===== config.mk =====
export PLATFORM = asap7
export DESIGN_NAME = interval_meter
export DESIGN_NICKNAME = d
export VERILOG_FILES = /design/src/rtl/timer_pkg.sv /design/src/rtl/sat_upcounter.sv /design/src/rtl/interval_meter.sv
export SDC_FILE = /design/constraint.sdc
export NUM_CORES = 1
export LEC_CHECK = 0
export BUFFER_PORTS_ARGS = -buffer_cell BUFx2_ASAP7_75t_R
export CAP_MARGIN = 15
export CORE_ASPECT_RATIO = 0.7
export CORE_UTILIZATION = 40
export CORNER = BC
export CTS_CLUSTER_DIAMETER = 50
export DETAILED_ROUTE_END_ITERATION = 16
export PLACE_DENSITY = 0.66
export REMOVE_ABC_BUFFERS = 1
export SLEW_MARGIN = 20
export SYNTH_ARGS = -nofsm -noshare
export SYNTH_HDL_FRONTEND = slang
export SYNTH_SLANG_ARGS = --single-unit

===== constraint.sdc =====
# times in ps, capacitances in fF
create_clock -name clk -period 590 [get_ports clk]
set_input_delay 59 -clock clk [delete_from_list [all_inputs] [get_ports clk]]
set_output_delay 59 -clock clk [all_outputs]
set_load 2 [all_outputs]

===== src/rtl/timer_pkg.sv =====
// Shared types for the interval timing blocks.
package timer_pkg;

  typedef enum logic [1:0] {
    IDLE = 2'd0,
    RUN  = 2'd1,
    HOLD = 2'd2
  } meter_state_e;

endpackage


===== src/rtl/sat_upcounter.sv =====
// Up-counter that loads to 1 and saturates at MAX.
// sat stays set until the next load once an increment is refused at MAX.
module sat_upcounter #(
  parameter int MAX = 100,
  localparam int W  = $clog2(MAX + 1)
) (
  input  logic         clk,
  input  logic         rst,
  input  logic         load,
  input  logic         inc,
  output logic [W-1:0] q,
  output logic         sat
);

  localparam logic [W-1:0] MAX_Q = W'(MAX);

  logic [W-1:0] q_q, q_d;
  logic         sat_q, sat_d;

  always_comb begin
    q_d   = q_q;
    sat_d = sat_q;
    if (load) begin
      q_d   = W'(1);
      sat_d = 1'b0;
    end else if (inc) begin
      if (q_q == MAX_Q) begin
        sat_d = 1'b1;
      end else begin
        q_d = q_q + W'(1);
      end
    end
  end

  always_ff @(posedge clk) begin
    if (rst) begin
      q_q   <= '0;
      sat_q <= 1'b0;
    end else begin
      q_q   <= q_d;
      sat_q <= sat_d;
    end
  end

  assign q   = q_q;
  assign sat = sat_q;

endmodule


===== src/rtl/interval_meter.sv =====
// Measures start-to-stop interval in clk cycles, holds the result until ack,
// and tracks min/max of captured intervals.
//
// state | meaning
// IDLE  | waiting for start
// RUN   | measuring, counter advancing
// HOLD  | result held on count/overflow, waiting for ack
module interval_meter
  import timer_pkg::*;
#(
  parameter int MAX_COUNT = 100,
  localparam int W        = $clog2(MAX_COUNT + 1)
) (
  input  logic         clk,
  input  logic         rst,
  input  logic         start,
  input  logic         stop,
  input  logic         ack,
  input  logic         stats_clr,
  output logic         busy,
  output logic         valid,
  output logic [W-1:0] count,
  output logic         overflow,
  output logic [W-1:0] min_count,
  output logic [W-1:0] max_count
);

  localparam logic [W-1:0] MAX_Q = W'(MAX_COUNT);

  meter_state_e state_q, state_d;
  logic         cnt_load, cnt_inc, capture;
  logic [W-1:0] cnt;
  logic         ovf;

  logic [W-1:0] count_q, count_d;
  logic         overflow_q, overflow_d;
  logic [W-1:0] min_q, min_d;
  logic [W-1:0] max_q, max_d;

  sat_upcounter #(.MAX(MAX_COUNT)) u_cnt (
    .clk  (clk),
    .rst  (rst),
    .load (cnt_load),
    .inc  (cnt_inc),
    .q    (cnt),
    .sat  (ovf)
  );

  always_comb begin
    state_d  = state_q;
    cnt_load = 1'b0;
    cnt_inc  = 1'b0;
    capture  = 1'b0;
    case (state_q)
      IDLE: begin
        if (start) begin
          cnt_load = 1'b1;
          state_d  = RUN;
        end
      end
      RUN: begin
        // stop beats a coincident start
        if (stop) begin
          capture = 1'b1;
          state_d = HOLD;
        end else if (start) begin
          cnt_load = 1'b1;
        end else begin
          cnt_inc = 1'b1;
        end
      end
      HOLD: begin
        if (ack) begin
          if (start) begin
            cnt_load = 1'b1;
            state_d  = RUN;
          end else begin
            state_d = IDLE;
          end
        end
      end
      default: state_d = IDLE;
    endcase
  end

  always_comb begin
    count_d    = count_q;
    overflow_d = overflow_q;
    min_d      = min_q;
    max_d      = max_q;
    if (capture) begin
      count_d    = cnt;
      overflow_d = ovf;
      // a capture alongside stats_clr restarts the statistics at this value
      min_d      = (stats_clr || cnt < min_q) ? cnt : min_q;
      max_d      = (stats_clr || cnt > max_q) ? cnt : max_q;
    end else if (stats_clr) begin
      min_d = MAX_Q;
      max_d = '0;
    end
  end

  always_ff @(posedge clk) begin
    if (rst) begin
      state_q    <= IDLE;
      count_q    <= '0;
      overflow_q <= 1'b0;
      min_q      <= MAX_Q;
      max_q      <= '0;
    end else begin
      state_q    <= state_d;
      count_q    <= count_d;
      overflow_q <= overflow_d;
      min_q      <= min_d;
      max_q      <= max_d;
    end
  end

  assign busy      = (state_q == RUN);
  assign valid     = (state_q == HOLD);
  assign count     = count_q;
  assign overflow  = overflow_q;
  assign min_count = min_q;
  assign max_count = max_q;

endmodule


==> results of run 1 <==
where the power goes:
part | switching [W] | internal [W]
clock | 0.0000305 | 0.0000204
combinational | 0.0000114 | 0.00000812
sequential | 0.00000178 | 0.0000833
total | 0.0000436 | 0.000112
flip-flops by register name, summed over array words and instances (netlist names):
signal     flops
count          7
max_count      7
min_count      7
u_cnt.q        7
state_q        2
overflow       1
u_cnt.sat      1
worst reg2reg max path: stages (launching register included):
cell,delay [ps]
DFFHQNx1,58
XNOR2x2,28
AND2x2,16
AND5x2,25
AOI211x1,41
OR5x1,44
OAI21x1,7
routing by layer:
layer  part of all wire [%]  wire (um)  vias up  track usage [%]
M1                        -          -      788                -
M2                       48        248     1031             16.7
M3                       40        209      118             10.2
M4                      9.4         49       19             2.32
M5                      2.5         13        0             1.51
M6                        0          0        0                0
M7                        0          0        -                0
cells by family (layout without fill, tap and decap cells):
logic type	count (synthesis)	in the layout	share of synthesized area (%)
simple gates	66	66	23.5
compound gates	64	64	27.7
buf+inv	47	73	9.34
flops	32	32	34.5
xor+xnor	8	8	4.86
through the flow:
step | hold slack (ps) | util (%) | setup WS, ps | cell area (um2)
detailed placement | 45.3 | 45.0 | 359 | 29.7
global route | 37.2 | 46.0 | 352 | 30.4
CTS | 38.1 | 46.0 | 360 | 30.4
global placement | 45.8 | 45.0 | 362 | 29.7
finish | 38.6 | 46.0 | 358 | 30.4
floorplan | 43.3 | - | 380 | 26.1
cell type report:
type | count | area [um2] | area share [%]
clock inverter | 1 | 0.0729 | 0.240
timing repair buffer | 29 | 2.11 | 6.96
tap | 50 | 1.46 | 4.80
sequential | 32 | 9.33 | 30.7
multi-input combinational | 138 | 15.2 | 49.9
clock buffer | 7 | 0.598 | 1.97
inverter | 36 | 1.63 | 5.38
cell usage after synthesis, types with 6 or more instances:
| cell type | count |
|---|---|
| INVx1 | 32 |
| XNOR2x2 | 6 |
| OR4x1 | 7 |
| OAI21x1 | 12 |
| NAND2x1 | 12 |
| OR3x1 | 9 |
| OA211x2 | 10 |
| BUFx2 | 7 |
| OA21x2 | 16 |
| AO21x1 | 10 |
| AOI21x1 | 6 |
| OR2x2 | 7 |
| AND2x2 | 7 |
| AND3x1 | 9 |
| DFFHQNx1 | 32 |
cell usage in the layout, fill, tap and decap left out, types with 2 or more instances in the layout:
cell,n
INVx2,4
NOR2x1,5
OR3x1,9
OR2x2,7
AND2x2,7
BUFx2,34
INVx1,32
OA21x2,16
AO211x2,2
AO21x1,10
AND3x1,9
AOI211x1,2
AND4x1,3
XNOR2x1,2
OR5x1,3
OR4x1,7
DFFHQNx1,32
AOI21x1,6
NAND2x1,12
OAI21x1,12
AO22x1,2
OA211x2,10
BUFx4f,2
XNOR2x2,6
final timing paths:
check	startpoint	cells past startpoint	end	slack [ps]
max reg2reg	u_cnt.q[5]	6	max_count[6]	358
min reg2reg	min_count[1]	2	min_count[1]	46
max	u_cnt.q[5]	6	max_count[6]	358
min	ack	3	state_q[1]	39
==> flow_summary.json, run 1 <==
{
  "cp_top_family": "simple AND/OR/NAND/NOR gates",
  "peakVddDrop_v": 0.00130,
  "hold_violations": 0,
  "die_w_um": 11.8,
  "cts_tree": "built",
  "fillerInstances": 338,
  "final_max_slew_viol_count": 0,
  "powerDensity_mw_per_mm2": 5120,
  "worstPathArrival_ps": 258,
  "grt_pass1_wl_um": 828,
  "tns_ps": 0,
  "cp-start-kind": "register",
  "rows": 25,
  "antennaDiodeCount": 0,
  "num_vias": 1956,
  "synth_area_um2": 27.0,
  "p_total_w": 0.000155,
  "wl_per_cell_um": 1.78,
  "dp_cells": 285,
  "area_growth_pct": 12.4,
  "crit_required_ps": 616,
  "maxCapViolCount": 0,
  "io_buffers": 29,
  "path_buf_inv": 0,
  "ys_async_sr_fraction_pct": 0,
  "ys.flop_type": "DFFHQNx1",
  "grt_pass1_vias": 1748,
  "drc": 0,
  "clk_latency_ps": 38,
  "dp_hpwl_um": 385,
  "drt-total-wl_um": 521,
  "place_congestion": 0.529,
  "yosysSeqAreaShare_pct": 34.5,
  "cts_buffer_depth": 2,
  "die_y_um": 8.88,
  "design.die.area_um2": 105,
  "synth_cell_types": 33,
  "path_clk_slew_ps": 24,
  "fmax_ghz": 4.32,
  "ys_ff_latch": 32,
  "holdBufCountCts": 0,
  "synth_top_area_cell": "DFFHQNx1",
  "grt_setup_unrepaired": "false",
  "io_pins": 30,
  "gr-total-overflow": 0,
  "worst_slew_pin_slew_ps": 113,
  "syn_avg_cell_area_um2": 0.125,
  "slew_headroom_pct": 64.5,
  "ant_nets": 0,
  "viasPerCell": 6.68,
  "status": "finished, final reports clean",
  "track_usage_pct": 6.27,
  "cts.sinks": 32,
  "cts_resized": 0,
  "slowest_delay_ps": 58,
  "p_leak_nw": 19.6,
  "cts_root_buf": "BUFx2",
  "crit_slowest_cell": "DFFHQNx1",
  "yosys_warnings": 1,
  "path_cells": "XNOR2x2 > AND2x2 > AND5x2 > AOI211x1 > OR5x1 > OAI21x1",
  "fin_crit_sh_pct": 39.3,
  "cts_max_level": 2,
  "cp-end-kind": "register",
  "drt_iter0_markers": 59,
  "layout.nets": 248,
  "synth.area.top_cells": "DFFHQNx1 35%, OA21x2 6.0%, INVx1 5.2%, OAI21x1 5.2%, OA211x2 4.3%",
  "dr.pass1.iters": 3,
  "crit_type": "register to register",
  "drive_gt1_share_pct": 38.7,
  "fin_skew_ps": 3.44,
  "syn_inst": 217,
  "fp.coreArea_um2": 66.0,
  "final_cells": 293,
  "cts_buffers": 5,
  "start_util_pct": 41.0,
  "fin_crit_ps": 232,
  "postCtsSetupRepairBufs": 0,
  "critical_path_peak_fanout": 8,
  "post-synth-top-area-fraction_pct": 34.5,
  "hp-class": "input port to register",
  "grt_max_degree": 26,
  "finalSetupViolations": 0
}
(Power assumes the default switching activity.)
==> inputs of run 2 (changes only) <==
clock period = 222 ps   (was 590 ps; I/O delays follow)
==> flow_summary.json, run 2 (same netlist as run 1, synthesis figures left out) <==
{
  "status": "finished, final reports clean",
  "drc": 0,
  "place_congestion": 0.540,
  "finalSetupViolations": 0,
  "io_pins": 30,
  "switchingPower_w": 0.000111,
  "post-place-ws_ps": 7.88,
  "place_area_um2": 31.0,
  "clk_latency_ps": 37,
  "cts_max_level": 2,
  "critical_path_peak_fanout": 8,
  "dp_hpwl_um": 415,
  "rows": 25,
  "seqPwrFrac_pct": 54.9,
  "worst_slew_pin_slew_ps": 66.0,
  "layout.nets": 263,
  "p_clk_share_pct": 31.1,
  "p_leak_nw": 21.6,
  "num_vias": 2047,
  "crit_start": "u_cnt.q[6]",
  "final_cell_mix": "36 x BUFx2, 32 x INVx1, 32 x DFFHQNx1",
  "crit_slowest_cell": "DFFHQNx1",
  "die_y_um": 8.88,
  "cts_buffers": 5,
  "ant_nets": 0,
  "min_path_cells": 3,
  "area_growth_pct": 17.5,
  "dp_cells": 299,
  "crit_type": "register to register",
  "p_sw_share_pct": 27.1,
  "worstPathArrival_ps": 231,
  "fin_skew_ps": 2.68,
  "path_cells": "XNOR2x2 > AND2x2 > AND5x2 > AOI211x1 > BUFx6f > OR5x1 > OAI21x1",
  "cp-start-kind": "register",
  "antennaDiodeCount": 0,
  "path_clk_slew_ps": 22,
  "final_cells": 308,
  "rr_worst_depth": 7,
  "fin_crit_ps": 204,
  "grt_max_degree": 17,
  "tns_ps": 0,
  "fmax_ghz": 4.89,
  "cp-end-kind": "register",
  "cts_tree": "built",
  "io_buffers": 29,
  "final_max_slew_viol_count": 0,
  "crit_required_ps": 249,
  "wl_per_cell_um": 1.71,
  "cts_buffer_depth": 2,
  "holdBufCountCts": 0,
  "cts.sinks": 32,
  "hold_violations": 0,
  "comb_power_share_pct": 14.0,
  "drt-total-wl_um": 527,
  "worstReg2RegStart": "u_cnt.q[6]",
  "gr-total-overflow": 0,
  "grt_pass1_wl_um": 824,
  "start_util_pct": 41.0,
  "drive_gt1_share_pct": 42.2,
  "powerDensity_mw_per_mm2": 12900,
  "slowest_delay_ps": 52,
  "viasPerCell": 6.65,
  "dr.pass1.iters": 3,
  "fin_area_um2": 31.8,
  "hp-class": "input port to register",
  "drt_iter0_markers": 79,
  "p_total_w": 0.000409,
  "maxCapViolCount": 0,
  "intPower_w": 0.000298,
  "design.die.area_um2": 105,
  "grt_pass1_vias": 1761,
  "setup_slack_ps": 17.6,
  "crit_end": "max_count[6]",
  "cts_root_buf": "BUFx2",
  "fillerInstances": 380,
  "final_common_cell": "BUFx2",
  "fin_crit_sh_pct": 92.1,
  "peakVddDrop_v": 0.00347,
  "r2r-end": "max_count[6]",
  "slew_headroom_pct": 79.4,
  "r2r_slack_ps": 18,
  "fp.coreArea_um2": 66.0,
  "track_usage_pct": 6.23,
  "die_w_um": 11.8,
  "grt_setup_unrepaired": "false"
}
run 2: changes by cell type in the layout (fill, tap and decap cells not counted), sizes merged:
cell / change
INV: -1
BUF: +16
run 2: final cells by class:
class | count | area [um2] | share of cell area, %
Inverter | 36 | 1.63 | 5.14
Tap cell | 50 | 1.46 | 4.59
Timing Repair Buffer | 44 | 3.54 | 11.2
Sequential cell | 32 | 9.33 | 29.4
Multi-Input combinational cell | 138 | 15.2 | 47.8
Clock buffer | 8 | 0.627 | 1.97
run 2: how the worst min path moves through the flow:
stage / startpoint / endpoint / slack [ps]
final: ack / state_q[1] / 3
after global routing: ack / state_q[1] / 0.9
after CTS: ack / state_q[1] / 2
after detailed placement: ack / state_q[1] / 44
after global placement: ack / state_q[1] / 44
after floorplan: rst / min_count[0] / 17
run 2: per-layer routing:
layer	up-vias	GRT usage (%)	wire length [um]	part of all wire (%)
M7	-	0	0	0
M6	0	0	0	0
M5	0	1.43	13	2.5
M4	18	2.59	62	12
M3	116	10.2	217	41
M2	1096	16.3	233	44
M1	817	-	-	-
run 2: through the flow:
step	hold WS, ps	util [%]
final	2.59	48.1
after CTS	2.50	47.9
after global routing	0.872	48.1
after global placement	44.1	47.0
after floorplan	16.9	-
after detailed placement	44.2	47.0
run 2: power groups by stage:
stage / registers, W / clock network, W / logic [W]
6_report: 0.000224 / 0.000127 / 0.0000575
5_1_grt: 0.000225 / 0.000136 / 0.0000602
4_1_cts: 0.000225 / 0.000128 / 0.0000575
3_5_place_dp: 0.000233 / 0 / 0.0000574
3_3_place_gp: 0.000233 / 0 / 0.0000574
2_1_floorplan: 0.000234 / 0 / 0.0000381
run 2: what timing repair did:
| action | CTS | global route |
|---|---|---|
| hold endpoints to repair | 0 | 0 |
| setup buffers | 0 | 1 |
| endpoints found under the setup margin | 0 | 3 |
| resized for setup | 0 | 0 |
run 2: critical path: cells and delay by family (launching register included):
| family | cells | cell delay [ps] |
|---|---|---|
| flops | 1 | 52 |
| buf+inv | 1 | 19 |
| simple gates | 3 | 76 |
| compound gates | 2 | 22 |
| xor+xnor | 1 | 25 |
==> inputs of run 3 (changes only) <==
ABC_AREA = 1   (was not set)
PLACE_DENSITY = 0.65   (was 0.66)
==> flow_summary.json, run 3 <==
{
  "status": "finished, final reports clean",
  "peakVddDrop_v": 0.00462,
  "die_y_um": 9.22,
  "drc": 0,
  "synth_most_common_cell": "NOR2x1",
  "hp-class": "input port to register",
  "maxCapViolCount": 0,
  "crit_slowest_cell": "DFFHQNx1",
  "num_vias": 2051,
  "r2r_slack_ps": 17,
  "post-synth-top-area-fraction_pct": 31.3,
  "fin_crit_ps": 205,
  "yosys_warnings": 1,
  "gr-total-overflow": 0,
  "drt-total-wl_um": 564,
  "clk_latency_ps": 39,
  "r2r-end": "min_count[0]",
  "syn_avg_cell_area_um2": 0.117,
  "grt_pass1_vias": 1883,
  "timing.critical_path.mode_cell": "OAI21x1",
  "cts_resized": 0,
  "antennaDiodeCount": 0,
  "synth.area.top_cells": "DFFHQNx1 31%, NOR2x1 12%, NAND2x1 9.1%, OAI21x1 9.0%, AOI21x1 6.7%",
  "synthTopCellsByCount": "41 x NOR2x1, 36 x INVx1, 32 x DFFHQNx1",
  "powerDensity_mw_per_mm2": 14000,
  "fin_crit_sh_pct": 92.1,
  "crit_required_ps": 253,
  "synth_top_area_cell": "DFFHQNx1",
  "fmax_ghz": 4.89,
  "critical_path_peak_fanout": 7,
  "syn_inst": 255,
  "setup_slack_ps": 17.4,
  "cts_root_buf": "BUFx2",
  "finalSetupViolations": 0,
  "holdWs_ps": 8.12,
  "cp-end-kind": "register",
  "synth_cell_types": 28,
  "layout.nets": 300,
  "rows": 26,
  "drt_iter0_markers": 28,
  "slowest_delay_ps": 49,
  "cts_buffers": 5,
  "final_cell_mix": "41 x NOR2x1, 36 x INVx1, 35 x BUFx2",
  "grt_pass1_wl_um": 909,
  "wl_per_cell_um": 1.63,
  "holdBufCountCts": 1,
  "postCtsSetupRepairBufs": 0,
  "grt_setup_unrepaired": "false",
  "cts.sinks": 32,
  "drive_gt1_share_pct": 31.9,
  "synth_area_um2": 29.8,
  "ys.flop_type": "DFFHQNx1",
  "ys_ff_latch": 32,
  "final_common_cell": "NOR2x1",
  "rr_worst_depth": 9,
  "path_cells": "INVx2 > AND3x1 > INVx8 > AOI21x1 > NAND2x1 > OAI21x1 > BUFx6f > OAI21x1 > NOR2x1",
  "area_growth_pct": 15.0,
  "fin_skew_ps": 3.04,
  "dr.pass1.iters": 3,
  "design.die.area_um2": 114,
  "worst_slew_pin_slew_ps": 87.7,
  "cts_tree": "built",
  "grt_max_degree": 15,
  "path_clk_slew_ps": 25,
  "ant_nets": 0,
  "final_max_slew_viol_count": 0,
  "min_path_cells": 3,
  "ys_async_sr_fraction_pct": 0,
  "cts_buffer_depth": 2,
  "crit_type": "register to register",
  "yosysSeqAreaShare_pct": 31.3,
  "p_leak_nw": 22.1,
  "cp-start-kind": "register",
  "hold_violations": 0,
  "place_congestion": 0.534,
  "fillerInstances": 396,
  "io_pins": 30,
  "hp-start": "rst",
  "track_usage_pct": 6.31,
  "tns_ps": 0,
  "viasPerCell": 5.91,
  "start_util_pct": 41.4,
  "worstPathArrival_ps": 235,
  "slew_headroom_pct": 72.6,
  "fp.coreArea_um2": 72.0,
  "cts_max_level": 2,
  "worstReg2RegStart": "state_q[0]",
  "holdPathEnd": "u_cnt.q[0]",
  "dp_hpwl_um": 453,
  "post-place-ws_ps": 16.6,
  "die_w_um": 12.3,
  "io_buffers": 29
}
[run 3: metal layers]
| metal | up-vias | wire (um) | share of wire, % | track usage (%) |
|---|---|---|---|---|
| M4 | 24 | 41 | 7.3 | 1.99 |
| M3 | 85 | 244 | 43 | 11.0 |
| M2 | 1078 | 262 | 46 | 16.3 |
| M1 | 864 | - | - | - |
| M7 | - | 0 | 0 | 0 |
| M6 | 0 | 0 | 0 | 0 |
| M5 | 0 | 15 | 2.7 | 1.53 |
[run 3: worst max-delay path: cells and delay by family, from the launching register on]
kind / cells / cell delay, ps
and+or+nand+nor: 3 / 51
buffers and inverters: 3 / 44
DFF: 1 / 49
AOI/OAI and AO/OA: 3 / 49
[run 3: cells by family after synthesis]
family	count (synthesis)	share of synthesized area, %
fa+ha+maj	1	0.441
xor+xnor	11	5.92
flops	32	31.3
compound gates	57	21.7
buf+inv	55	11.3
simple gates	99	29.3
[run 3: per-stage QoR]
step	util (%)	cell area, um2	instances	power, W
after floorplan	-	28.6	244	0.000325
after global placement	46.5	33.5	338	0.000350
after detailed placement	46.5	33.5	338	0.000351
after CTS	47.6	34.2	347	0.000481
after global routing	47.6	34.2	347	0.000492
final	47.6	34.2	347	0.000479
[run 3: worst max path at each step]
| stage | from | to | cells past startpoint |
|---|---|---|---|
| floorplan | u_cnt.q[5] | u_cnt.q[1] | 6 |
| global placement | u_cnt.q[5] | min_count[4] | 8 |
| detailed placement | u_cnt.q[5] | min_count[0] | 8 |
| CTS | state_q[0] | min_count[0] | 9 |
| global route | state_q[0] | min_count[0] | 9 |
| finish | state_q[0] | min_count[0] | 9 |
[run 3: cell type report]
cell class / count / area, um2 / area share [%]
clock inverter: 1 / 0.0729 / 0.213
sequential: 32 / 9.33 / 27.2
clock buffer: 7 / 0.598 / 1.75
inverter: 44 / 2.19 / 6.39
timing repair buffer: 43 / 3.44 / 10.0
multi-input combinational: 168 / 17.1 / 49.9
tap: 52 / 1.52 / 4.43
[run 3: report_power, final]
part	switching, W	total (W)	internal [W]
clock network	0.0000830	0.000137	0.0000544
logic	0.0000623	0.000106	0.0000436
registers	0.00000859	0.000236	0.000227
